The PDK used here is ASAP7 with modified .lib files: the timing, capacitance and power values were changed, while the .lef, .gds and wire RC files are unchanged. All results below are for the modified .lib, and differ from what the original PDK gives.

**config.mk**
```make
export PLATFORM = asap7
export DESIGN_NAME = instr_mem_reader_flat
export DESIGN_NICKNAME = d
export VERILOG_FILES = /design/src/rtl/instr_mem_reader_pkg.sv /design/src/rtl/instr_mem_reader_if.sv /design/src/rtl/instr_mem_reader.sv /design/src/flat_wrapper.sv
export SDC_FILE = /design/constraint.sdc
export NUM_CORES = 1
export LEC_CHECK = 0
export BC_NLDM_LIB_FILES = /design/modified/asap7sc7p5t_AO_RVT_FF_nldm_211120.lib /design/modified/asap7sc7p5t_INVBUF_RVT_FF_nldm_220122.lib /design/modified/asap7sc7p5t_OA_RVT_FF_nldm_211120.lib /design/modified/asap7sc7p5t_SIMPLE_RVT_FF_nldm_211120.lib /design/modified/asap7sc7p5t_SEQ_RVT_FF_nldm_220123.lib
export CAP_MARGIN = 25
export CORE_UTILIZATION = 44
export CORNER = BC
export DETAILED_ROUTE_END_ITERATION = 8
export DONT_BUFFER_PORTS = 1
export GPL_ROUTABILITY_DRIVEN = 0
export PLACE_DENSITY = 0.67
export SLEW_MARGIN = 25
export SYNTH_ARGS = -nofsm -noshare
export SYNTH_HDL_FRONTEND = slang
export SYNTH_SLANG_ARGS = --single-unit
```
**constraint.sdc**
```tcl
# times in ps, capacitances in fF
create_clock -name clk -period 180 [get_ports clk]
set_clock_uncertainty 20 [all_clocks]
set_input_delay 54 -clock clk [delete_from_list [all_inputs] [get_ports clk]]
set_output_delay 54 -clock clk [all_outputs]
set_load 3 [all_outputs]
```
**src/rtl/instr_mem_reader_pkg.sv**
```systemverilog
// Constants and state type shared by the instruction-memory loader, reader and memory.
// Keeps word width, depth and address width consistent across the slice.
package instr_mem_reader_pkg;

    localparam int WIDTH  = 8;
    localparam int DEPTH  = 8;
    localparam int ADDR_W = $clog2(DEPTH);

    typedef enum logic [2:0] {
        IDLE,
        ISSUE,
        CAPTURE,
        PRESENT,
        DONE
    } rd_state_e;

    // A request longer than the memory reads each entry at most once.
    function automatic logic [ADDR_W:0] clamp_len(input logic [ADDR_W:0] len);
        return (len > (ADDR_W+1)'(DEPTH)) ? (ADDR_W+1)'(DEPTH) : len;
    endfunction

    function automatic logic [ADDR_W-1:0] next_addr(input logic [ADDR_W-1:0] addr);
        return (addr == ADDR_W'(DEPTH - 1)) ? '0 : addr + ADDR_W'(1);
    endfunction

endpackage

```
**src/rtl/instr_mem_reader_if.sv**
```systemverilog
// Command, memory read port and byte stream of the instruction-memory reader.
// master is the reader itself; slave is the memory/consumer/controller side.
interface instr_mem_reader_if;
    import instr_mem_reader_pkg::*;

    logic              start;
    logic [ADDR_W-1:0] start_addr;
    logic [ADDR_W:0]   len;
    logic              abort;
    logic              mem_rd_en;
    logic [ADDR_W-1:0] mem_addr;
    logic [WIDTH-1:0]  mem_rdata;
    logic [WIDTH-1:0]  out_data;
    logic              out_valid;
    logic              out_ready;
    logic              busy;
    logic              done;

    modport master (
        input  start, start_addr, len, abort, mem_rdata, out_ready,
        output mem_rd_en, mem_addr, out_data, out_valid, busy, done
    );

    modport slave (
        output start, start_addr, len, abort, mem_rdata, out_ready,
        input  mem_rd_en, mem_addr, out_data, out_valid, busy, done
    );

endinterface

```
**src/rtl/instr_mem_reader.sv**
```systemverilog
// Dumps a run of instruction-memory words onto a valid/ready byte stream.
// One word in flight at a time: issue read, capture data, present until accepted.
module instr_mem_reader
    import instr_mem_reader_pkg::*;
(
    input  logic                clk,
    input  logic                reset,
    instr_mem_reader_if.master  bus
);

    localparam logic [ADDR_W:0] REM_ONE = (ADDR_W+1)'(1);

    rd_state_e         state;
    logic [ADDR_W-1:0] addr;
    logic [ADDR_W:0]   rem;
    logic              mem_rd_en_q;
    logic [ADDR_W-1:0] mem_addr_q;
    logic [WIDTH-1:0]  out_data_q;
    logic              out_valid_q;
    logic              busy_q;
    logic              done_q;
    logic [ADDR_W:0]   start_rem;

    assign start_rem = clamp_len(bus.len);

    // NOTE: every register here uses <= so all next-state terms see pre-edge values.
    always_ff @(posedge clk) begin
        if (reset) begin
            state       <= IDLE;
            addr        <= '0;
            rem         <= '0;
            mem_rd_en_q <= 1'b0;
            mem_addr_q  <= '0;
            out_data_q  <= '0;
            out_valid_q <= 1'b0;
            busy_q      <= 1'b0;
            done_q      <= 1'b0;
        end else if (bus.abort && state != IDLE) begin
            // A word presented alongside abort is dropped, not accepted.
            state       <= IDLE;
            rem         <= '0;
            mem_rd_en_q <= 1'b0;
            out_valid_q <= 1'b0;
            busy_q      <= 1'b0;
            done_q      <= 1'b0;
        end else begin
            case (state)
                IDLE: begin
                    if (bus.start && !bus.abort) begin
                        addr   <= bus.start_addr;
                        rem    <= start_rem;
                        busy_q <= 1'b1;
                        if (start_rem == '0) begin
                            state  <= DONE;
                            done_q <= 1'b1;
                        end else begin
                            state       <= ISSUE;
                            mem_rd_en_q <= 1'b1;
                            mem_addr_q  <= bus.start_addr;
                        end
                    end
                end
                ISSUE: begin
                    mem_rd_en_q <= 1'b0;
                    state       <= CAPTURE;
                end
                CAPTURE: begin
                    out_data_q  <= bus.mem_rdata;
                    out_valid_q <= 1'b1;
                    state       <= PRESENT;
                end
                PRESENT: begin
                    if (out_valid_q && bus.out_ready) begin
                        out_valid_q <= 1'b0;
                        rem         <= rem - REM_ONE;
                        if (rem == REM_ONE) begin
                            state  <= DONE;
                            done_q <= 1'b1;
                        end else begin
                            addr        <= next_addr(addr);
                            mem_addr_q  <= next_addr(addr);
                            mem_rd_en_q <= 1'b1;
                            state       <= ISSUE;
                        end
                    end
                end
                DONE: begin
                    done_q <= 1'b0;
                    busy_q <= 1'b0;
                    state  <= IDLE;
                end
                default: begin
                    state <= IDLE;
                end
            endcase
        end
    end

    assign bus.mem_rd_en = mem_rd_en_q;
    assign bus.mem_addr  = mem_addr_q;
    assign bus.out_data  = out_data_q;
    assign bus.out_valid = out_valid_q;
    assign bus.busy      = busy_q;
    assign bus.done      = done_q;

endmodule
```
**src/flat_wrapper.sv**
```systemverilog
// flat-port wrapper written by rule: the top's interface ports become plain ports
module instr_mem_reader_flat import instr_mem_reader_pkg::*;
  (clk, reset, bus_start, bus_start_addr, bus_len, bus_abort, bus_mem_rdata, bus_out_ready, bus_mem_rd_en, bus_mem_addr, bus_out_data, bus_out_valid, bus_busy, bus_done);
  instr_mem_reader_if bus_i ();
  input  logic clk;
  input  logic reset;
  input wire logic [$bits(bus_i.start)-1:0] bus_start;
  input wire logic [$bits(bus_i.start_addr)-1:0] bus_start_addr;
  input wire logic [$bits(bus_i.len)-1:0] bus_len;
  input wire logic [$bits(bus_i.abort)-1:0] bus_abort;
  input wire logic [$bits(bus_i.mem_rdata)-1:0] bus_mem_rdata;
  input wire logic [$bits(bus_i.out_ready)-1:0] bus_out_ready;
  output wire logic [$bits(bus_i.mem_rd_en)-1:0] bus_mem_rd_en;
  output wire logic [$bits(bus_i.mem_addr)-1:0] bus_mem_addr;
  output wire logic [$bits(bus_i.out_data)-1:0] bus_out_data;
  output wire logic [$bits(bus_i.out_valid)-1:0] bus_out_valid;
  output wire logic [$bits(bus_i.busy)-1:0] bus_busy;
  output wire logic [$bits(bus_i.done)-1:0] bus_done;
  assign bus_i.start = bus_start;
  assign bus_i.start_addr = bus_start_addr;
  assign bus_i.len = bus_len;
  assign bus_i.abort = bus_abort;
  assign bus_i.mem_rdata = bus_mem_rdata;
  assign bus_i.out_ready = bus_out_ready;
  assign bus_mem_rd_en = bus_i.mem_rd_en;
  assign bus_mem_addr = bus_i.mem_addr;
  assign bus_out_data = bus_i.out_data;
  assign bus_out_valid = bus_i.out_valid;
  assign bus_busy = bus_i.busy;
  assign bus_done = bus_i.done;
  instr_mem_reader u_core (.clk(clk), .reset(reset), .bus(bus_i));
endmodule
```
**asap7_excerpts/config.mk**
```make
# From asap7/config.mk (excerpt)
# A value set with ?= is a default, which the design's own settings replace.
export DONT_USE_CELLS          = *x1p*_ASAP7* *xp*_ASAP7*
export DONT_USE_CELLS          += SDF* ICG*
export IO_PLACER_H             ?= M4
export IO_PLACER_V             ?= M5
export PLACE_DENSITY ?= 0.60
export MIN_ROUTING_LAYER       ?= M2
export MIN_CLK_ROUTING_LAYER   ?= M4
export MAX_ROUTING_LAYER       ?= M7
```
**asap7_excerpts/tech.lef**
```lef
# From asap7/lef/asap7_tech_1x_201209.lef (excerpt)
LAYER M1
  TYPE ROUTING ;
  DIRECTION VERTICAL ;
  PITCH 0.036 ;
  WIDTH 0.018 ;
END M1
LAYER M2
  TYPE ROUTING ;
  DIRECTION HORIZONTAL ;
  WIDTH 0.018 ;
  PITCH 0.045 0.036 ;
END M2
LAYER M3
  TYPE ROUTING ;
  DIRECTION VERTICAL ;
  PITCH 0.036 ;
  WIDTH 0.018 ;
END M3
LAYER M4
  TYPE ROUTING ;
  DIRECTION HORIZONTAL ;
  PITCH 0.048 ;
  WIDTH 0.024 ;
END M4
LAYER M5
  TYPE ROUTING ;
  DIRECTION VERTICAL ;
  PITCH 0.048 ;
  WIDTH 0.024 ;
END M5
LAYER M6
  TYPE ROUTING ;
  DIRECTION HORIZONTAL ;
  PITCH 0.064 ;
  WIDTH 0.032 ;
END M6
LAYER M7
  TYPE ROUTING ;
  DIRECTION VERTICAL ;
  PITCH 0.064 ;
  WIDTH 0.032 ;
  TYPE ROUTING ;
  DIRECTION VERTICAL ;
END M7
# From asap7/lef/asap7sc7p5t_28_R_1x_220121a.lef (excerpt)
SITE asap7sc7p5t
  CLASS CORE ;
  SIZE 0.054 BY 0.270 ;
END asap7sc7p5t
```
**asap7_excerpts/setRC.tcl**
```tcl
# From asap7/setRC.tcl (excerpt)
# kohm/um and fF/um, for estimates until the routed wires are extracted.
set_layer_rc -layer M2 -resistance 4.62311E-02 -capacitance 1.84542E-01
set_layer_rc -layer M3 -resistance 3.63251E-02 -capacitance 1.53955E-01
set_layer_rc -layer M4 -resistance 2.03083E-02 -capacitance 1.89434E-01
set_layer_rc -layer M5 -resistance 1.93005E-02 -capacitance 1.71593E-01
set_layer_rc -layer M6 -resistance 1.18619E-02 -capacitance 1.76146E-01
set_layer_rc -layer M7 -resistance 1.25311E-02 -capacitance 1.47030E-01
set_wire_rc -signal -resistance 3.23151E-02 -capacitance 1.73323E-01
set_wire_rc -clock -resistance 5.13971E-02 -capacitance 1.44549E-01
```
**asap7_excerpts/modified/cells.lib**
```liberty
/* modified .lib (not the original values) */
/* Excerpt of the modified library that the flow read. Cells: for some kinds of gate, the type with
   the most total area after synthesis of run 1. It also covers part of the worst setup path after
   layout of run 1. Some of that path's arcs have their delay table, with only the index points near
   the path's slews and loads. Of an arc's conditions, only those that set its delay on the path are
   kept. The other tables are samples, cut to their first index points. All files have the units and
   conditions of the first. Other cells, attributes and tables are omitted. */
/* /design/modified/asap7sc7p5t_AO_RVT_FF_nldm_211120.lib (modified) */
library (asap7sc7p5t_AO_RVT_FF_nldm_211120) {
  delay_model : table_lookup;
  capacitive_load_unit (1,ff);
  leakage_power_unit : "1pW";
  time_unit : "1ps";
  voltage_unit : "1V";
  nom_voltage : 0.77;
  lu_table_template (delay_template_7x7_x1) {
    variable_1 : input_net_transition;
    variable_2 : total_output_net_capacitance;
  }
  cell (AO21x1_ASAP7_75t_R) {
    area : 0.08748;
    leakage_power () {
      value : 62.3315;
    }
    pin (Y) {
      direction : output;
      function : "(A1 * A2) + (B)";
      timing () {
        related_pin : "B";
        timing_sense : positive_unate;
        timing_type : combinational;
        when : "(!A1 * A2)";
        cell_fall (delay_template_7x7_x1) {
          index_1 ("5, 10");
          index_2 ("0.72, 1.44, 2.88");
          values ( \
            "15.2856, 17.5123, 21.3805", \
            "16.4227, 18.6511, 22.5079" \
          );
        }
      }
    }
    pin (A1) {
      direction : input;
      capacitance : 0.576607;
      rise_capacitance : 0.576607;
      fall_capacitance : 0.568785;
    }
    pin (A2) {
      direction : input;
      capacitance : 0.589781;
      rise_capacitance : 0.589781;
      fall_capacitance : 0.589621;
    }
    pin (B) {
      direction : input;
      capacitance : 0.590051;
      rise_capacitance : 0.582941;
      fall_capacitance : 0.590051;
    }
  }
  cell (AOI21x1_ASAP7_75t_R) {
    area : 0.11664;
    pin (Y) {
      direction : output;
      function : "(!A1 * !B) + (!A2 * !B)";
      timing () {
        related_pin : "A2";
        timing_sense : negative_unate;
        timing_type : combinational;
        cell_rise (delay_template_7x7_x1) {
          index_1 ("5, 10, 20, 40");
          index_2 ("0.72, 1.44, 2.88");
          values ( \
            "7.72747, 9.6267, 13.4019", \
            "8.95097, 10.8761, 14.648", \
            "10.7962, 13.0204, 17.0982", \
            "13.4506, 16.1452, 20.8901" \
          );
        }
      }
    }
    pin (A1) {
      direction : input;
      capacitance : 1.153;
      rise_capacitance : 1.13765;
      fall_capacitance : 1.153;
    }
    pin (A2) {
      direction : input;
      capacitance : 1.01349;
      rise_capacitance : 1.01262;
      fall_capacitance : 1.01349;
    }
    pin (B) {
      direction : input;
      capacitance : 1.15471;
      rise_capacitance : 1.15471;
      fall_capacitance : 1.15239;
    }
  }
}
/* /design/modified/asap7sc7p5t_INVBUF_RVT_FF_nldm_220122.lib (modified) */
library (asap7sc7p5t_INVBUF_RVT_FF_nldm_211120) {
  lu_table_template (delay_template_7x7_x1) {
    variable_1 : input_net_transition;
    variable_2 : total_output_net_capacitance;
  }
  cell (BUFx6f_ASAP7_75t_R) {
    area : 0.1458;
    leakage_power () {
      value : 211.353;
    }
    pin (Y) {
      direction : output;
      function : "A";
      timing () {
        related_pin : "A";
        timing_sense : positive_unate;
        timing_type : combinational;
        cell_fall (delay_template_7x7_x1) {
          index_1 ("20, 40");
          index_2 ("2.88, 5.76, 11.52");
          values ( \
            "17.0982, 18.8081, 21.6268", \
            "21.6889, 23.4936, 26.443" \
          );
        }
      }
    }
    pin (A) {
      direction : input;
      capacitance : 1.31983;
      rise_capacitance : 1.31983;
      fall_capacitance : 1.31632;
    }
  }
  cell (INVx1_ASAP7_75t_R) {
    area : 0.04374;
    leakage_power () {
      value : 23.1575;
    }
    pin (Y) {
      direction : output;
      function : "!A";
      timing () {
        related_pin : "A";
        timing_sense : negative_unate;
        timing_type : combinational;
        cell_rise (delay_template_7x7_x1) {
          index_1 ("5, 10");
          index_2 ("0.72, 1.44");
          values ( \
            "5.14806, 7.10554", \
            "6.61307, 8.77241" \
          );
        }
      }
    }
    pin (A) {
      direction : input;
      capacitance : 0.731576;
      rise_capacitance : 0.731535;
      fall_capacitance : 0.731576;
    }
  }
}
/* /design/modified/asap7sc7p5t_OA_RVT_FF_nldm_211120.lib (modified) */
library (asap7sc7p5t_OA_RVT_FF_nldm_211120) {
  lu_table_template (delay_template_7x7_x1) {
    variable_1 : input_net_transition;
    variable_2 : total_output_net_capacitance;
  }
  power_lut_template (power_template_7x7_x1) {
    variable_1 : input_transition_time;
    variable_2 : total_output_net_capacitance;
  }
  cell (OA211x2_ASAP7_75t_R) {
    area : 0.11664;
    leakage_power () {
      value : 88.9947;
    }
    pin (Y) {
      direction : output;
      function : "(A1 * B * C) + (A2 * B * C)";
      internal_power () {
        related_pin : "C";
        when : "(!A1 * A2 * B)";
        rise_power (power_template_7x7_x1) {
          index_1 ("5, 10, 20");
          index_2 ("1.44, 2.88, 5.76");
          values ( \
            "0.302339, 0.310242, 0.322407", \
            "0.299535, 0.307171, 0.319441", \
            "0.296055, 0.302506, 0.306269" \
          );
        }
      }
    }
    pin (A1) {
      direction : input;
      capacitance : 0.459991;
      rise_capacitance : 0.456143;
      fall_capacitance : 0.459991;
    }
    pin (A2) {
      direction : input;
      capacitance : 0.484856;
      rise_capacitance : 0.484557;
      fall_capacitance : 0.484856;
    }
    pin (B) {
      direction : input;
      capacitance : 0.371464;
      rise_capacitance : 0.371464;
      fall_capacitance : 0.365747;
    }
    pin (C) {
      direction : input;
      capacitance : 0.380172;
      rise_capacitance : 0.380172;
      fall_capacitance : 0.373271;
    }
  }
  cell (OA21x2_ASAP7_75t_R) {
    area : 0.10206;
    pin (Y) {
      direction : output;
      function : "(A1 * B) + (A2 * B)";
      timing () {
        related_pin : "A1";
        timing_sense : positive_unate;
        timing_type : combinational;
        cell_rise (delay_template_7x7_x1) {
          index_1 ("5, 10, 20, 40");
          index_2 ("1.44, 2.88");
          values ( \
            "9.46806, 11", \
            "10.3528, 11.885", \
            "12.049, 13.5655", \
            "14.535, 16.0895" \
          );
        }
      }
    }
    pin (A1) {
      direction : input;
      capacitance : 0.525603;
      rise_capacitance : 0.518602;
      fall_capacitance : 0.525603;
    }
    pin (A2) {
      direction : input;
      capacitance : 0.551216;
      rise_capacitance : 0.551216;
      fall_capacitance : 0.551158;
    }
    pin (B) {
      direction : input;
      capacitance : 0.540873;
      rise_capacitance : 0.540873;
      fall_capacitance : 0.534864;
    }
  }
}
/* /design/modified/asap7sc7p5t_SIMPLE_RVT_FF_nldm_211120.lib (modified) */
library (asap7sc7p5t_SIMPLE_RVT_FF_nldm_250407) {
  lu_table_template (delay_template_7x7) {
    variable_1 : input_net_transition;
    variable_2 : total_output_net_capacitance;
  }
  power_lut_template (power_template_7x7) {
    variable_1 : input_transition_time;
    variable_2 : total_output_net_capacitance;
  }
  cell (AND3x1_ASAP7_75t_R) {
    area : 0.08748;
    cell_leakage_power : 54.81;
    leakage_power () {
      value : 54.81;
    }
    pin (Y) {
      direction : output;
      function : "(A * B * C)";
      timing () {
        related_pin : "A";
        timing_sense : positive_unate;
        timing_type : combinational;
        cell_rise (delay_template_7x7) {
          index_1 ("5, 10");
          index_2 ("0.72, 1.44, 2.88");
          values ( \
            "11.0637, 12.8619, 15.9323", \
            "11.9458, 13.7339, 16.7996" \
          );
        }
      }
    }
    pin (A) {
      direction : input;
      capacitance : 0.777453;
      rise_capacitance : 0.776382;
      fall_capacitance : 0.777453;
    }
    pin (B) {
      direction : input;
      capacitance : 0.728812;
      rise_capacitance : 0.728812;
      fall_capacitance : 0.715518;
    }
    pin (C) {
      direction : input;
      capacitance : 0.768046;
      rise_capacitance : 0.768046;
      fall_capacitance : 0.753839;
    }
  }
  cell (NAND2x1_ASAP7_75t_R) {
    area : 0.08748;
    cell_leakage_power : 30.6696;
    leakage_power () {
      value : 30.6696;
    }
    pin (Y) {
      direction : output;
      function : "(!A) + (!B)";
      timing () {
        related_pin : "A";
        timing_sense : negative_unate;
        timing_type : combinational;
        cell_rise (delay_template_7x7) {
          index_1 ("5, 10, 20");
          index_2 ("0.72, 1.44");
          values ( \
            "7.28964, 9.17177", \
            "8.83034, 10.7237", \
            "11.5566, 13.8094" \
          );
        }
      }
      internal_power () {
        related_pin : "B";
        rise_power (power_template_7x7) {
          index_1 ("5, 10, 20");
          index_2 ("0.72, 1.44");
          values ( \
            "0.349639, 0.382269", \
            "0.318892, 0.347201", \
            "0.308021, 0.324957" \
          );
        }
      }
    }
    pin (A) {
      direction : input;
      capacitance : 1.33794;
      rise_capacitance : 1.33794;
      fall_capacitance : 1.29618;
    }
    pin (B) {
      direction : input;
      capacitance : 1.33988;
      rise_capacitance : 1.33789;
      fall_capacitance : 1.33988;
    }
  }
  cell (NOR2x1_ASAP7_75t_R) {
    area : 0.08748;
    cell_leakage_power : 21.1015;
    leakage_power () {
      value : 21.1015;
    }
    pin (Y) {
      direction : output;
      function : "(!A * !B)";
      timing () {
        related_pin : "A";
        timing_sense : negative_unate;
        timing_type : combinational;
        cell_rise (delay_template_7x7) {
          index_1 ("5, 10");
          index_2 ("0.72, 1.44");
          values ( \
            "7.07036, 9.03887", \
            "8.34035, 10.3717" \
          );
        }
      }
    }
    pin (A) {
      direction : input;
      capacitance : 1.03497;
      rise_capacitance : 1.00011;
      fall_capacitance : 1.03497;
    }
    pin (B) {
      direction : input;
      capacitance : 1.04898;
      rise_capacitance : 1.04898;
      fall_capacitance : 1.04712;
    }
  }
  cell (OR3x1_ASAP7_75t_R) {
    area : 0.08748;
    cell_leakage_power : 40.7718;
    leakage_power () {
      value : 40.7718;
    }
    pin (Y) {
      direction : output;
      function : "(A) + (B) + (C)";
    }
    pin (A) {
      direction : input;
      capacitance : 0.575252;
      rise_capacitance : 0.575252;
      fall_capacitance : 0.574171;
    }
    pin (B) {
      direction : input;
      capacitance : 0.539605;
      rise_capacitance : 0.529285;
      fall_capacitance : 0.539605;
    }
    pin (C) {
      direction : input;
      capacitance : 0.568716;
      rise_capacitance : 0.557183;
      fall_capacitance : 0.568716;
    }
  }
  cell (OR3x2_ASAP7_75t_R) {
    area : 0.10206;
    pin (Y) {
      direction : output;
      function : "(A) + (B) + (C)";
      timing () {
        related_pin : "A";
        timing_sense : positive_unate;
        timing_type : combinational;
        cell_fall (delay_template_7x7) {
          index_1 ("10, 20, 40");
          index_2 ("5.76, 11.52, 23.04");
          values ( \
            "31.281, 39.1338, 53.1557", \
            "34.0895, 41.9339, 55.9914", \
            "39.5828, 47.4307, 61.4887" \
          );
        }
      }
    }
    pin (A) {
      direction : input;
      capacitance : 0.576022;
      rise_capacitance : 0.576022;
      fall_capacitance : 0.575112;
    }
    pin (B) {
      direction : input;
      capacitance : 0.539558;
      rise_capacitance : 0.529137;
      fall_capacitance : 0.539558;
    }
    pin (C) {
      direction : input;
      capacitance : 0.566199;
      rise_capacitance : 0.554724;
      fall_capacitance : 0.566199;
    }
  }
  cell (XOR2x2_ASAP7_75t_R) {
    area : 0.16038;
    cell_leakage_power : 104.095;
    leakage_power () {
      value : 104.095;
    }
    pin (Y) {
      direction : output;
      function : "(A * !B) + (!A * B)";
      timing () {
        related_pin : "A";
        timing_sense : non_unate;
        timing_type : combinational;
        cell_rise (delay_template_7x7) {
          index_1 ("5, 10, 20");
          index_2 ("1.44, 2.88");
          values ( \
            "18.3073, 20.3562", \
            "19.4702, 21.5224", \
            "21.4927, 23.5466" \
          );
        }
      }
    }
    pin (A) {
      direction : input;
      capacitance : 1.03566;
      rise_capacitance : 0.955468;
      fall_capacitance : 1.03566;
    }
    pin (B) {
      direction : input;
      capacitance : 1.12501;
      rise_capacitance : 1.12501;
      fall_capacitance : 1.11821;
    }
  }
}
/* /design/modified/asap7sc7p5t_SEQ_RVT_FF_nldm_220123.lib (modified) */
library (asap7sc7p5t_SEQ_RVT_FF_nldm_220123) {
  lu_table_template (delay_template_7x7) {
    variable_1 : input_net_transition;
    variable_2 : total_output_net_capacitance;
  }
  power_lut_template (passive_power_template_7x1) {
    variable_1 : input_transition_time;
  }
  cell (DFFHQNx1_ASAP7_75t_R) {
    area : 0.2916;
    leakage_power () {
      value : 63.2932;
    }
    pin (QN) {
      direction : output;
      function : "IQN";
      timing () {
        related_pin : "CLK";
        timing_sense : non_unate;
        timing_type : rising_edge;
        cell_fall (delay_template_7x7) {
          index_1 ("20, 40");
          index_2 ("1.44, 2.88");
          values ( \
            "42.8354, 49.0112", \
            "47.0311, 53.2055" \
          );
        }
      }
    }
    pin (CLK) {
      direction : input;
      capacitance : 0.495909;
      rise_capacitance : 0.491577;
      fall_capacitance : 0.495909;
      internal_power () {
        when : "(!D * !QN)";
        fall_power (passive_power_template_7x1) {
          index_1 ("5, 10, 20");
          values ( \
            "1.146, 1.13675, 1.12852" \
          );
        }
      }
    }
    pin (D) {
      direction : input;
      capacitance : 0.590282;
      rise_capacitance : 0.590282;
      fall_capacitance : 0.588293;
    }
    ff (IQN,IQNN) {
      clocked_on : "CLK";
      next_state : "!D";
    }
  }
}
```
(results with the modified .lib)
-- After elaboration in Yosys (flattened, before gate mapping)
Cells that the tools add are included.
- bitwise gates (word level): 1
- order comparisons: 1
- reduce and logical (&&, ||, !) cells: 22
- $add $sub $neg: 2
- multiplexer cells: 31
- equal/unequal tests: 12
- operator list (cell ; count):
    $mux 3 ; 10
    $reduce_and 5->1 ; 3
    $mux 4 ; 3
    $pmux 3 s2 ; 2
    $pmux 3 s4 ; 1
    $mux 1 ; 10
    $reduce_bool 3->1 ; 3
    $ne 2x1->1 const B ; 4
    $pmux 4 s2 ; 1
    $reduce_and 2->1 ; 4
    $eq 3x2->1 const B ; 2
    $eq 3x3->1 const B ; 2
    $pmux 1 s3 ; 2
    $reduce_and 6->1 ; 1
    $reduce_bool 2->1 ; 3
    $eq 4x1->1 const B ; 1
    $gt 4x4->1 const B ; 1
    $logic_not 4->1 ; 1
    $ne 2x2->1 const B ; 2
    $pmux 1 s2 ; 2
    $sub 4x1->4 const B ; 1
    $add 3x1->3 const B ; 1
    $eq 3x1->1 const B ; 1
    $logic_and 1x1->1 ; 3
    5 further kinds ; 5
- register bits after elaboration: 25
- input port bits: 20
- word-level logic and storage cells: 78

-- Longest topological paths before layout
Gate-level depths: netlist of run 1.
- word-level depth: 6
- depth in mapped cells: 9

-- Least setup slack after synthesis of run 1
No wires, ideal clock.
- path kind: register to register
- start point: register u_core.state[0]
- end point: register u_core.out_data_q[6] (netlist: u_core.bus.out_data[6])
- clock period less this slack: 201.8 ps
- stages on the path, launching flop included: 10
- setup time: 15.8 ps
- data arrival time: 166.0 ps
- path slack: -21.8 ps
- data required time: 144.2 ps
- path through: DFFHQNx1 > BUFx12f > INVx4 > OR3x1 > OR2x2 > BUFx6f > BUFx12f > NAND2x1 > OA211x2 > BUFx6f
- longest elaborated chain between the ends: 4
- elaborated cells on any way between the ends: 5
- classes of those cells: eq/ne: 1; bitwise: 1; reduce/logical: 3
- RTL lines (element ; line ; text):
    start, declared ; instr_mem_reader.sv:13 ; rd_state_e state;
    start signal, assigned ; instr_mem_reader.sv:29 ; state <= IDLE;
    start signal, assigned ; instr_mem_reader.sv:40 ; state <= IDLE;
    start signal, assigned ; instr_mem_reader.sv:54 ; state <= DONE;
    $reduce_bool 3->1 ; instr_mem_reader.sv:38 ; end else if (bus.abort && state != IDLE) begin
    $logic_and 1x1->1 ; instr_mem_reader.sv:38 ;
    $not 1->1 (no source line) ; n/a ;
    $reduce_and 2->1 (no source line) * ; n/a ;
    end signal, assigned ; instr_mem_reader.sv:68 ; out_data_q <= bus.mem_rdata;
    end, declared ; instr_mem_reader.sv:18 ; logic [WIDTH-1:0] out_data_q;
Every way passes the cells marked *; elsewhere a longest branch is shown, timed or not.
A chain may end at the register's enable or synchronous reset.

-- Worst setup path after layout of run 1
- start point: register u_core.state[0]
- end point: register u_core.rem[3]
- longest elaborated chain between the ends: 3
- elaborated cells on any way between the ends: 10
- classes of those cells: eq/ne: 3; mux: 1; reduce/logical: 6
- RTL lines (element ; line ; text):
    $eq 3x2->1, or another cell as far along ; instr_mem_reader.sv:47 ; case (state)
    $ne 2x1->1 (no source line), or another cell as far along ; n/a ;
    $reduce_and 3->1 (no source line) or $reduce_or 2->1 (tied branches) ; n/a ;
    end signal, assigned ; instr_mem_reader.sv:51 ; rem <= start_rem;
    end signal, assigned ; instr_mem_reader.sv:75 ; rem <= rem - REM_ONE;
    end, declared ; instr_mem_reader.sv:15 ; logic [ADDR_W:0] rem;
Several ways; a longest one is shown, not always the timed one.

-- Cells and area after synthesis of run 1, for the excerpt's cell types
- cells by type (cell type ; count ; area (µm²)):
    DFFHQNx1 ; 25 ; 7.290
    OA211x2 ; 14 ; 1.633
    NAND2x1 ; 16 ; 1.400
    OA21x2 ; 12 ; 1.225
    BUFx6f ; 8 ; 1.166
    INVx1 ; 23 ; 1.006
    AO21x1 ; 10 ; 0.875
    AND3x1 ; 9 ; 0.787
    NOR2x1 ; 9 ; 0.787
    AOI21x1 ; 3 ; 0.350
    OR3x1 ; 4 ; 0.350
    XOR2x2 ; 2 ; 0.321
    OR3x2 ; 1 ; 0.102
    types not in the excerpt (21) ; 46 ; 5.555
    all cells ; 182 ; 22.847

-- Slew, load and delay along the final worst setup path of run 1
With extracted wires. A load is pins plus wire; the timer also models wire resistance, so a delay can differ from the table's value at that load.
- path kind: register to register
- launch clock arrival: 39.4 ps
- arc by arc (cell type ; pins ; transitions ; wire delay to the input (ps) ; input slew (ps) ; load capacitance (fF) ; arc delay (ps)):
    DFFHQNx1 ; CLK to QN ; rise to fall ; 0.0 ; 34.1 ; 2.37 ; 49.7
    BUFx6f ; A to Y ; fall to fall ; 0.2 ; 24.2 ; 8.06 ; 20.8
    OR3x2 ; A to Y ; fall to fall ; 0.2 ; 11.5 ; 7.43 ; 33.6
    BUFx6f ; A to Y ; fall to fall ; 1.0 ; 26.3 ; 4.07 ; 19.1
    AO21x1 ; B to Y ; fall to fall ; 0.3 ; 8.0 ; 1.14 ; 17.2
    AOI21x1 ; A2 to Y ; fall to rise ; 0.1 ; 10.1 ; 0.76 ; 9.1
    OA21x2 ; A1 to Y ; rise to rise ; 0.1 ; 15.6 ; 0.73 ; 10.5
- data arrival time: 201.4 ps
- data required time: 194.0 ps
- path slack: -7.4 ps

(results with the modified .lib)
==> impl_metrics.toml, run 1 <==
[cells_and_area]
nets = 248
drive_above_1_share_pct = 55.95
final_cell_area_um2 = 28.91
syn_to_final_growth_pct = 26.55
instances_no_fill = 279
diodes = 0

[run_status]
violations = "negative setup slack"
status = "finished, violations left"

[critical_path]
crit_fanout = 8
cp.depth = 6
crit_start = "u_core.state[0]$_SDFFE_PP0P_"
path_cells = "BUFx6f -> OR3x2 -> BUFx6f -> AO21x1 -> AOI21x1 -> OA21x2"
critical_path.max_stage_delay_ps = 50
crit_path_top_delay_cell = "DFFHQNx1"
worst_path_most_repeated_cell = "BUFx6f"
crit-reg2reg-launch = "u_core.state[0]$_SDFFE_PP0P_"
critical_path_arrival_ps = 201
end_kind = "register"
ff2ff_path_depth = 6
crit_family = "flip-flops"
cp_data_required_time_ps = 194
critPathBufInv = 2
critical_path_class = "register to register"
crit_path_start_kind = "register"

[floorplan]
die_h_um = 9.205
initial_core_util_pct = 45.66
die-area_um2 = 84.73
io_pins = 35
row_count = 26
core_um2 = 50.04
die_width_um = 9.205

[grt]
grt_max_degree = 16
grt_first_pass_wirelength_um = 760
grt_pass1_vias = 1704
grt_overflow = 0
grt_usage_pct = 6.844

[sta]
final_max_slew_viol_count = 0
worst_slack_ps = -7.430
fin_crit_ps = 187.4
tightest_slew_ps = 40.70
rsz0062_at_grt = "yes"
max_freq_ghz = 5.335
relSlewSlack_pct = 87.28
setup_viol = 8
hold_viol_final = 0
post-route-period-util_pct = 104.1

[place]
io_buffer_count = 0
post_dp_cell_area_um2 = 23.77
dp.cells = 234
dp_hpwl_um = 352.2
dp_slack_ps = -10.15

[clock_tree]
clock_tree.root_cell = "BUFx2"
cts_sinks = 25
clock_latency_ps = 40
clockBufferDepth = 2
cts.clk_slew.worst_paths_ps = 34
cts_tree = "built"
h-tree-depth = 1
numCtsBuffers = 3

[hold_path]
min_path_cells = 2
hold_start = "bus_mem_rdata[5]"
holdCritPathClass = "primary input to register"

[drt]
wl_per_cell_um = 1.799
dr.pass1.iters = 3
num_vias = 1858
drtAntennaViolNets = 0
drt_wl_total_um = 502
drc = 0
first_iter_violations = 55
vias_per_cell = 6.659

[yosys]
ys_seq_area_share_pct = 31.91
synth_fp_nets = 202
synthFlopType = "DFFHQNx1"
synthArstFlopShare_pct = 0
yosysWarnings = 1
syn_inst = 182
syn_avg_cell_area_um2 = 0.1255
synth_seq_cells = 25
yosysTopAreaCell = "DFFHQNx1"
ys_top_cells_by_area = "DFFHQNx1 32%, OA211x2 7.1%, NAND2x1 6.1%, OA21x2 5.4%, BUFx6f 5.1%"
synth_top_area_share_pct = 31.91
netlist_area_um2 = 22.85
yosysUniqueCellTypes = 34

[power]
power_density_nw_per_um2 = 44570
worst_ir_drop_vdd_mv = 8.213
p_leak_uw = 0.01494

[run]
maxCapViolCount = 0
-- per-layer routing --
layer	global-route usage, %	routed length (µm)	part of all wire [%]	vias up
M2	14.18	173	34	996
M7	0	0	0	-
M4	2.330	48	9.6	32
M3	13.83	250	50	123
M6	0	0	0	0
M1	-	-	-	707
M5	2.931	28	5.6	0
-- state kept, by name (all words and copies together) (netlist names) --
signal                flops
u_core.bus.out_data       8
u_core.rem                4
u_core.addr               3
u_core.bus.mem_addr       3
u_core.state              3
u_core.bus.busy           1
u_core.bus.done           1
u_core.bus.mem_rd_en      1
u_core.bus.out_valid      1
-- area by class of cell --
class | count | area (µm²)
inverters | 25 | 1.341
repair buffers | 60 | 5.613
flip-flops and latches | 25 | 7.290
fillers | 230 | 21.13
well taps | 52 | 1.516
clock buffers | 4 | 0.5395
multi-input cells | 113 | 12.61
-- what timing repair did --
item	in CTS	in global routing
endpoints found under the setup margin	21	28
hold buffers	11	6
resized for setup	12	20
setup buffers	13	9
pin swaps	5	19
hold endpoints to repair	13	6
gates cloned	2	1
-- final timing paths --
check,endpoint,slack [ps]
worst min-delay path,u_core.bus.out_data[5]$_SDFFE_PP0P_,2
worst min register to register,u_core.bus.out_valid$_SDFFE_PP0P_,27
worst max register to register,u_core.rem[3]$_SDFFE_PP0P_,-7
worst max-delay path,u_core.rem[3]$_SDFFE_PP0P_,-7
-- kinds of logic after synthesis --
group | count (synthesis) | synth area share (%)
XOR/XNOR | 3 | 2.106
flip-flops | 25 | 31.91
buffers and inverters | 45 | 16.21
AO/OA/AOI/OAI | 49 | 25.27
AND/OR/NAND/NOR | 60 | 24.51
-- synthesized netlist by cell type (3+ instances only) --
cell type	number
DFFHQNx1	25
AO21x1	10
AOI21x1	3
INVx1	23
BUFx3	8
BUFx6f	8
NOR2x1	9
OA211x2	14
AND2x2	7
OR3x1	4
OA21x2	12
AND4x1	6
AND3x1	9
NAND2x1	16
-- cells in the final DEF (no fill, tap or decap), drive strengths merged, types with 2 or more instances in the layout --
cell type,count
AND4,6
AND3,9
AOI21,3
DFFHQN,25
XOR2,2
AO21,10
BUF,64
NAND2,16
OR3,5
OA211,15
AND2,8
AND5,2
OA21,12
INV,25
OAI21,2
OA31,2
OR4,2
NOR2,9
AO221,2
-- worst register-to-register path: stages (launching register included) --
cell,delay [ps]
DFFHQNx1,50
BUFx6f,21
OR3x2,34
BUFx6f,20
AO21x1,18
AOI21x1,9
OA21x2,11
-- report_power, final --
part	internal (µW)	total [µW]	switching, µW
logic	333	589	255
registers	511	567	55.5
clock network	63.6	133	69.5
total	909	1290	380
-- through the flow --
| stage | total power (µW) | hold WS, ps | setup TNS [ps] | util (%) |
|---|---|---|---|---|
| floorplan | 1035 | 21.42 | -130.7 | - |
| global placement | 1052 | 22.74 | -34.08 | 47.49 |
| CTS | 1245 | 1.309 | -23.51 | 53.99 |
| detailed placement | 1060 | 22.89 | -62.33 | 47.49 |
| global route | 1318 | -0.4433 | -68.15 | 57.78 |
| finish | 1289 | 1.803 | -34.64 | 57.78 |
Note: power is estimated with default switching activity, not from simulation.
==> run 2, diff against run 1 <==
--- a/config.mk
+++ b/config.mk
@@ -6,13 +6,12 @@
 export NUM_CORES = 1
 export LEC_CHECK = 0
 export BC_NLDM_LIB_FILES = /design/modified/asap7sc7p5t_AO_RVT_FF_nldm_211120.lib /design/modified/asap7sc7p5t_INVBUF_RVT_FF_nldm_220122.lib /design/modified/asap7sc7p5t_OA_RVT_FF_nldm_211120.lib /design/modified/asap7sc7p5t_SIMPLE_RVT_FF_nldm_211120.lib /design/modified/asap7sc7p5t_SEQ_RVT_FF_nldm_220123.lib
-export CAP_MARGIN = 25
-export CORE_UTILIZATION = 44
+export CORE_UTILIZATION = 55
 export CORNER = BC
 export DETAILED_ROUTE_END_ITERATION = 8
 export DONT_BUFFER_PORTS = 1
 export GPL_ROUTABILITY_DRIVEN = 0
-export PLACE_DENSITY = 0.67
+export PLACE_DENSITY = 0.8
 export SLEW_MARGIN = 25
 export SYNTH_ARGS = -nofsm -noshare
 export SYNTH_HDL_FRONTEND = slang
(results with the modified .lib)
==> impl_metrics.toml, run 2 (synthesis results as in run 1) <==
[cells_and_area]
syn_to_final_growth_pct = 24.12
layout_commonest_cell = "BUFx3"
diodes = 0
largest_register_ffs = 8
final_util_pct = 71.67
nFillCells = 180
drive_above_1_share_pct = 56.00
final_cell_mix = "35 x BUFx3, 25 x DFFHQNx1, 20 x BUFx2"
nets = 246

[drt]
highest_layer = "M5"
drt_wl_total_um = 501
drtAntennaViolNets = 0
wl_per_cell_um = 1.849
num_vias = 1850
wl_m3_um = 258
wl_m4_um = 48
vias_per_cell = 6.827
drt-m2-wl_um = 166
drc = 0
first_iter_violations = 31
dr.pass1.iters = 2

[grt]
grt_max_degree = 16
grt_pass1_vias = 1703
grt_usage_pct = 8.577
grt_overflow = 0
grt_first_pass_wirelength_um = 768

[floorplan]
initial_core_util_pct = 57.74
die_width_um = 8.445
row_count = 23
core_um2 = 39.57
die_h_um = 8.445
die-area_um2 = 71.32
io_pins = 35

[critical_path]
critical_path_arrival_ps = 117
critical_path_class = "register to output port"
crit_path_start_kind = "register"
crit_fanout = 2
end_kind = "output port"
cp_data_required_time_ps = 106

[run_status]
status = "finished, violations left"
violations = "negative setup slack"

[sta]
rsz0062_at_grt = "yes"
tightest_slew_ps = 37.75
setup_tns_ps = -36.63
worst_slack_ps = -10.53
fin_crit_ps = 190.5
hold_viol_final = 0
setup_viol = 7
post-route-period-util_pct = 105.8
max_freq_ghz = 5.249
relSlewSlack_pct = 88.20
whs_ps = 1.675
final_max_slew_viol_count = 0

[clock_tree]
h-tree-depth = 1
cts.clk_slew.worst_paths_ps = 35
cts_sinks = 25
clockBufferDepth = 2
numCtsBuffers = 3
cts_tree = "built"
clock_latency_ps = 40
clock_tree.root_cell = "BUFx2"

[power]
p_leak_uw = 0.01424
power_density_nw_per_um2 = 45360
worst_ir_drop_vdd_mv = 13.52

[hold_path]
holdCritPathClass = "primary input to register"

[run]
maxCapViolCount = 0

[place]
io_buffer_count = 0
dp_hpwl_um = 335.6
-- run 2: worst max-delay path: stages (launching register included) --
cell and delay [ps]:
DFFHQNx1 51, INVx2 11, BUFx6f 14
-- run 2: power by group --
| part | total (µW) | leakage, µW | internal (µW) | switching, µW |
|---|---|---|---|---|
| Sequential | 568 | 0.00172 | 511 | 56.4 |
| Combinational | 586 | 0.0121 | 327 | 258 |
| Clock | 133 | 0.000370 | 63.6 | 69.2 |
-- run 2: area by class of cell --
cell class | count | area [µm²] | share of cell area, %
Clock buffer | 4 | 0.5395 | 1.902
Inverter | 25 | 1.327 | 4.679
Multi-Input combinational cell | 114 | 12.83 | 45.24
Sequential cell | 25 | 7.290 | 25.71
Tap cell | 46 | 1.341 | 4.730
Timing Repair Buffer | 57 | 5.030 | 17.74
-- run 2: what timing repair did --
| action | CTS | global route |
|---|---|---|
| resized for setup | 15 | 15 |
| cloned | 2 | 0 |
| setup buffers | 10 | 6 |
| pin swaps | 7 | 8 |
| hold buffers | 11 | 6 |
| hold endpoints to repair | 13 | 6 |
| endpoints found under the setup margin | 25 | 20 |
-- run 2: path summary, 6_finish.rpt --
check,start,to,slack (ps),cells after the start
setup / recovery,u_core.bus.out_valid$_SDFFE_PP0P_,bus_out_valid,-11,2
hold / removal,reset,u_core.addr[0]$_SDFFE_PP0P_,2,2
setup reg to reg,u_core.state[0]$_SDFFE_PP0P_,u_core.addr[1]$_SDFFE_PP0P_,-7,6
hold reg to reg,u_core.rem[3]$_SDFFE_PP0P_,u_core.rem[3]$_SDFFE_PP0P_,31,2
-- run 2: layer usage --
layer,track usage [%],vias to the layer above
M7,0,-
M6,0,0
M5,3.466,0
M4,2.221,28
M3,17.92,126
M2,18.08,991
M1,-,705
-- run 2: per-stage QoR --
stage / power [µW] / instance area [µm²] / setup WS, ps / instances
2_1_floorplan: 1035 / 22.83 / -20.39 / 182
3_3_place_gp: 1050 / 23.82 / -5.906 / 232
3_5_place_dp: 1057 / 23.82 / -8.640 / 232
4_1_cts: 1243 / 26.93 / -5.747 / 259
5_1_grt: 1313 / 28.36 / -14.15 / 271
6_report: 1286 / 28.36 / -10.53 / 271
==> run 3, diff against run 2 <==
--- a/config.mk
+++ b/config.mk
@@ -6,6 +6,7 @@
 export NUM_CORES = 1
 export LEC_CHECK = 0
 export BC_NLDM_LIB_FILES = /design/modified/asap7sc7p5t_AO_RVT_FF_nldm_211120.lib /design/modified/asap7sc7p5t_INVBUF_RVT_FF_nldm_220122.lib /design/modified/asap7sc7p5t_OA_RVT_FF_nldm_211120.lib /design/modified/asap7sc7p5t_SIMPLE_RVT_FF_nldm_211120.lib /design/modified/asap7sc7p5t_SEQ_RVT_FF_nldm_220123.lib
+export CORE_ASPECT_RATIO = 0.5
 export CORE_UTILIZATION = 55
 export CORNER = BC
 export DETAILED_ROUTE_END_ITERATION = 8
(results with the modified .lib)
==> impl_metrics.toml, run 3 (synthesis results as in run 1) <==
[clock_tree]
clock_latency_ps = 40
cts_tree = "built"
cts.clk_slew.worst_paths_ps = 34
numCtsBuffers = 3
clock_tree.root_cell = "BUFx2"
cts_sinks = 25
clockBufferDepth = 2
h-tree-depth = 1

[power]
worst_ir_drop_vdd_mv = 12.14
power_density_nw_per_um2 = 45400
p_leak_uw = 0.01518

[drt]
wl_per_cell_um = 1.985
drc = 0
first_iter_violations = 23
drtAntennaViolNets = 0
num_vias = 1876
drt_wl_total_um = 528
dr.pass1.iters = 2
vias_per_cell = 7.053

[run]
maxCapViolCount = 0

[cells_and_area]
nFillCells = 172
layout_commonest_cell = "BUFx3"
drive_above_1_share_pct = 58.12
nets = 255
final_cell_area_um2 = 29.04
largest_register_ffs = 8
final_cell_mix = "37 x BUFx3, 25 x DFFHQNx1, 21 x BUFx2"
syn_to_final_growth_pct = 27.12
diodes = 0
final_util_pct = 74.11

[sta]
fin_crit_ps = 191.5
hold_viol_final = 0
max_freq_ghz = 5.223
relSlewSlack_pct = 85.91
tightest_slew_ps = 45.09
whs_ps = 2.359
rsz0062_at_grt = "yes"
setup_tns_ps = -87.04
worst_slack_ps = -11.48
final_max_slew_viol_count = 0
setup_viol = 19
post-route-period-util_pct = 106.4

[grt]
grt_first_pass_wirelength_um = 745
grt_max_degree = 17
grt_usage_pct = 8.052
grt_pass1_vias = 1610
grt_overflow = 0

[place]
post_dp_cell_area_um2 = 23.65
dp_hpwl_um = 314.9
io_buffer_count = 0
dp_slack_ps = -8.750

[floorplan]
row_count = 16
die_width_um = 11.11
core_um2 = 39.19
io_pins = 35
die-area_um2 = 72.87
die_h_um = 6.557
initial_core_util_pct = 58.30

[critical_path]
crit_fanout = 2
critical_path_class = "register to output port"
crit_path_top_delay_cell = "DFFHQNx1"
critical_path.max_stage_delay_ps = 51
ff2ff_path_depth = 7
path_cells = "INVx2 -> BUFx6f"
crit_path_start_kind = "register"
critical_path_arrival_ps = 117
end_kind = "output port"
cp_data_required_time_ps = 106

[hold_path]
holdCritPathClass = "primary input to register"
min_path_cells = 2

[run_status]
status = "finished, violations left"
violations = "negative setup slack"
-- run 3: where the power goes --
part / switching (µW) / leakage [µW] / internal (µW)
registers: 57.3 / 0.00172 / 511
logic: 266 / 0.0131 / 352
clock network: 68.2 / 0.000370 / 63.5
total: 392 / 0.0152 / 927
-- run 3: what timing repair did --
item / 4_1_cts / 5_1_grt
setup buffers: 13 / 8
gates resized for setup: 16 / 19
pin swaps: 9 / 11
hold buffers: 11 / 7
setup endpoints to repair: 26 / 27
hold endpoints to repair: 13 / 7
gates cloned: 1 / 2
-- run 3: critical path: cells and delay by family, from the launching register on --
kind	cells	cell delay, ps
flops	1	51
buf+inv	2	27
-- run 3: metal layers --
metal,vias up,routed length (µm),GRT usage [%]
M1,724,-,-
M2,997,194,17.89
M3,136,252,16.47
M4,19,67,3.096
M5,0,14,1.517
M6,0,0,0
M7,-,0,0
-- run 3: area by class of cell --
| cell class | count | area (µm²) | area share [%] |
|---|---|---|---|
| Timing Repair Buffer | 65 | 6.094 | 20.98 |
| Multi-Input combinational cell | 115 | 12.82 | 44.13 |
| Inverter | 25 | 1.371 | 4.719 |
| Tap cell | 32 | 0.9331 | 3.213 |
| Sequential cell | 25 | 7.290 | 25.10 |
| Clock buffer | 4 | 0.5395 | 1.857 |
-- run 3: worst paths after layout --
kind | start | end | slack, ps
worst max register to register | u_core.state[0]$_SDFFE_PP0P_ | u_core.rem[3]$_SDFFE_PP0P_ | -10
worst min register to register | u_core.rem[3]$_SDFFE_PP0P_ | u_core.rem[3]$_SDFFE_PP0P_ | 28
worst max-delay path | u_core.bus.out_valid$_SDFFE_PP0P_ | bus_out_valid | -11
worst min-delay path | bus_mem_rdata[1] | u_core.bus.out_data[1]$_SDFFE_PP0P_ | 2
-- run 3: through the flow --
step	cells	total power [µW]
after CTS	249	1268
after global placement	220	1054
after global routing	266	1346
after floorplan	182	1035
final	266	1319
after detailed placement	220	1059
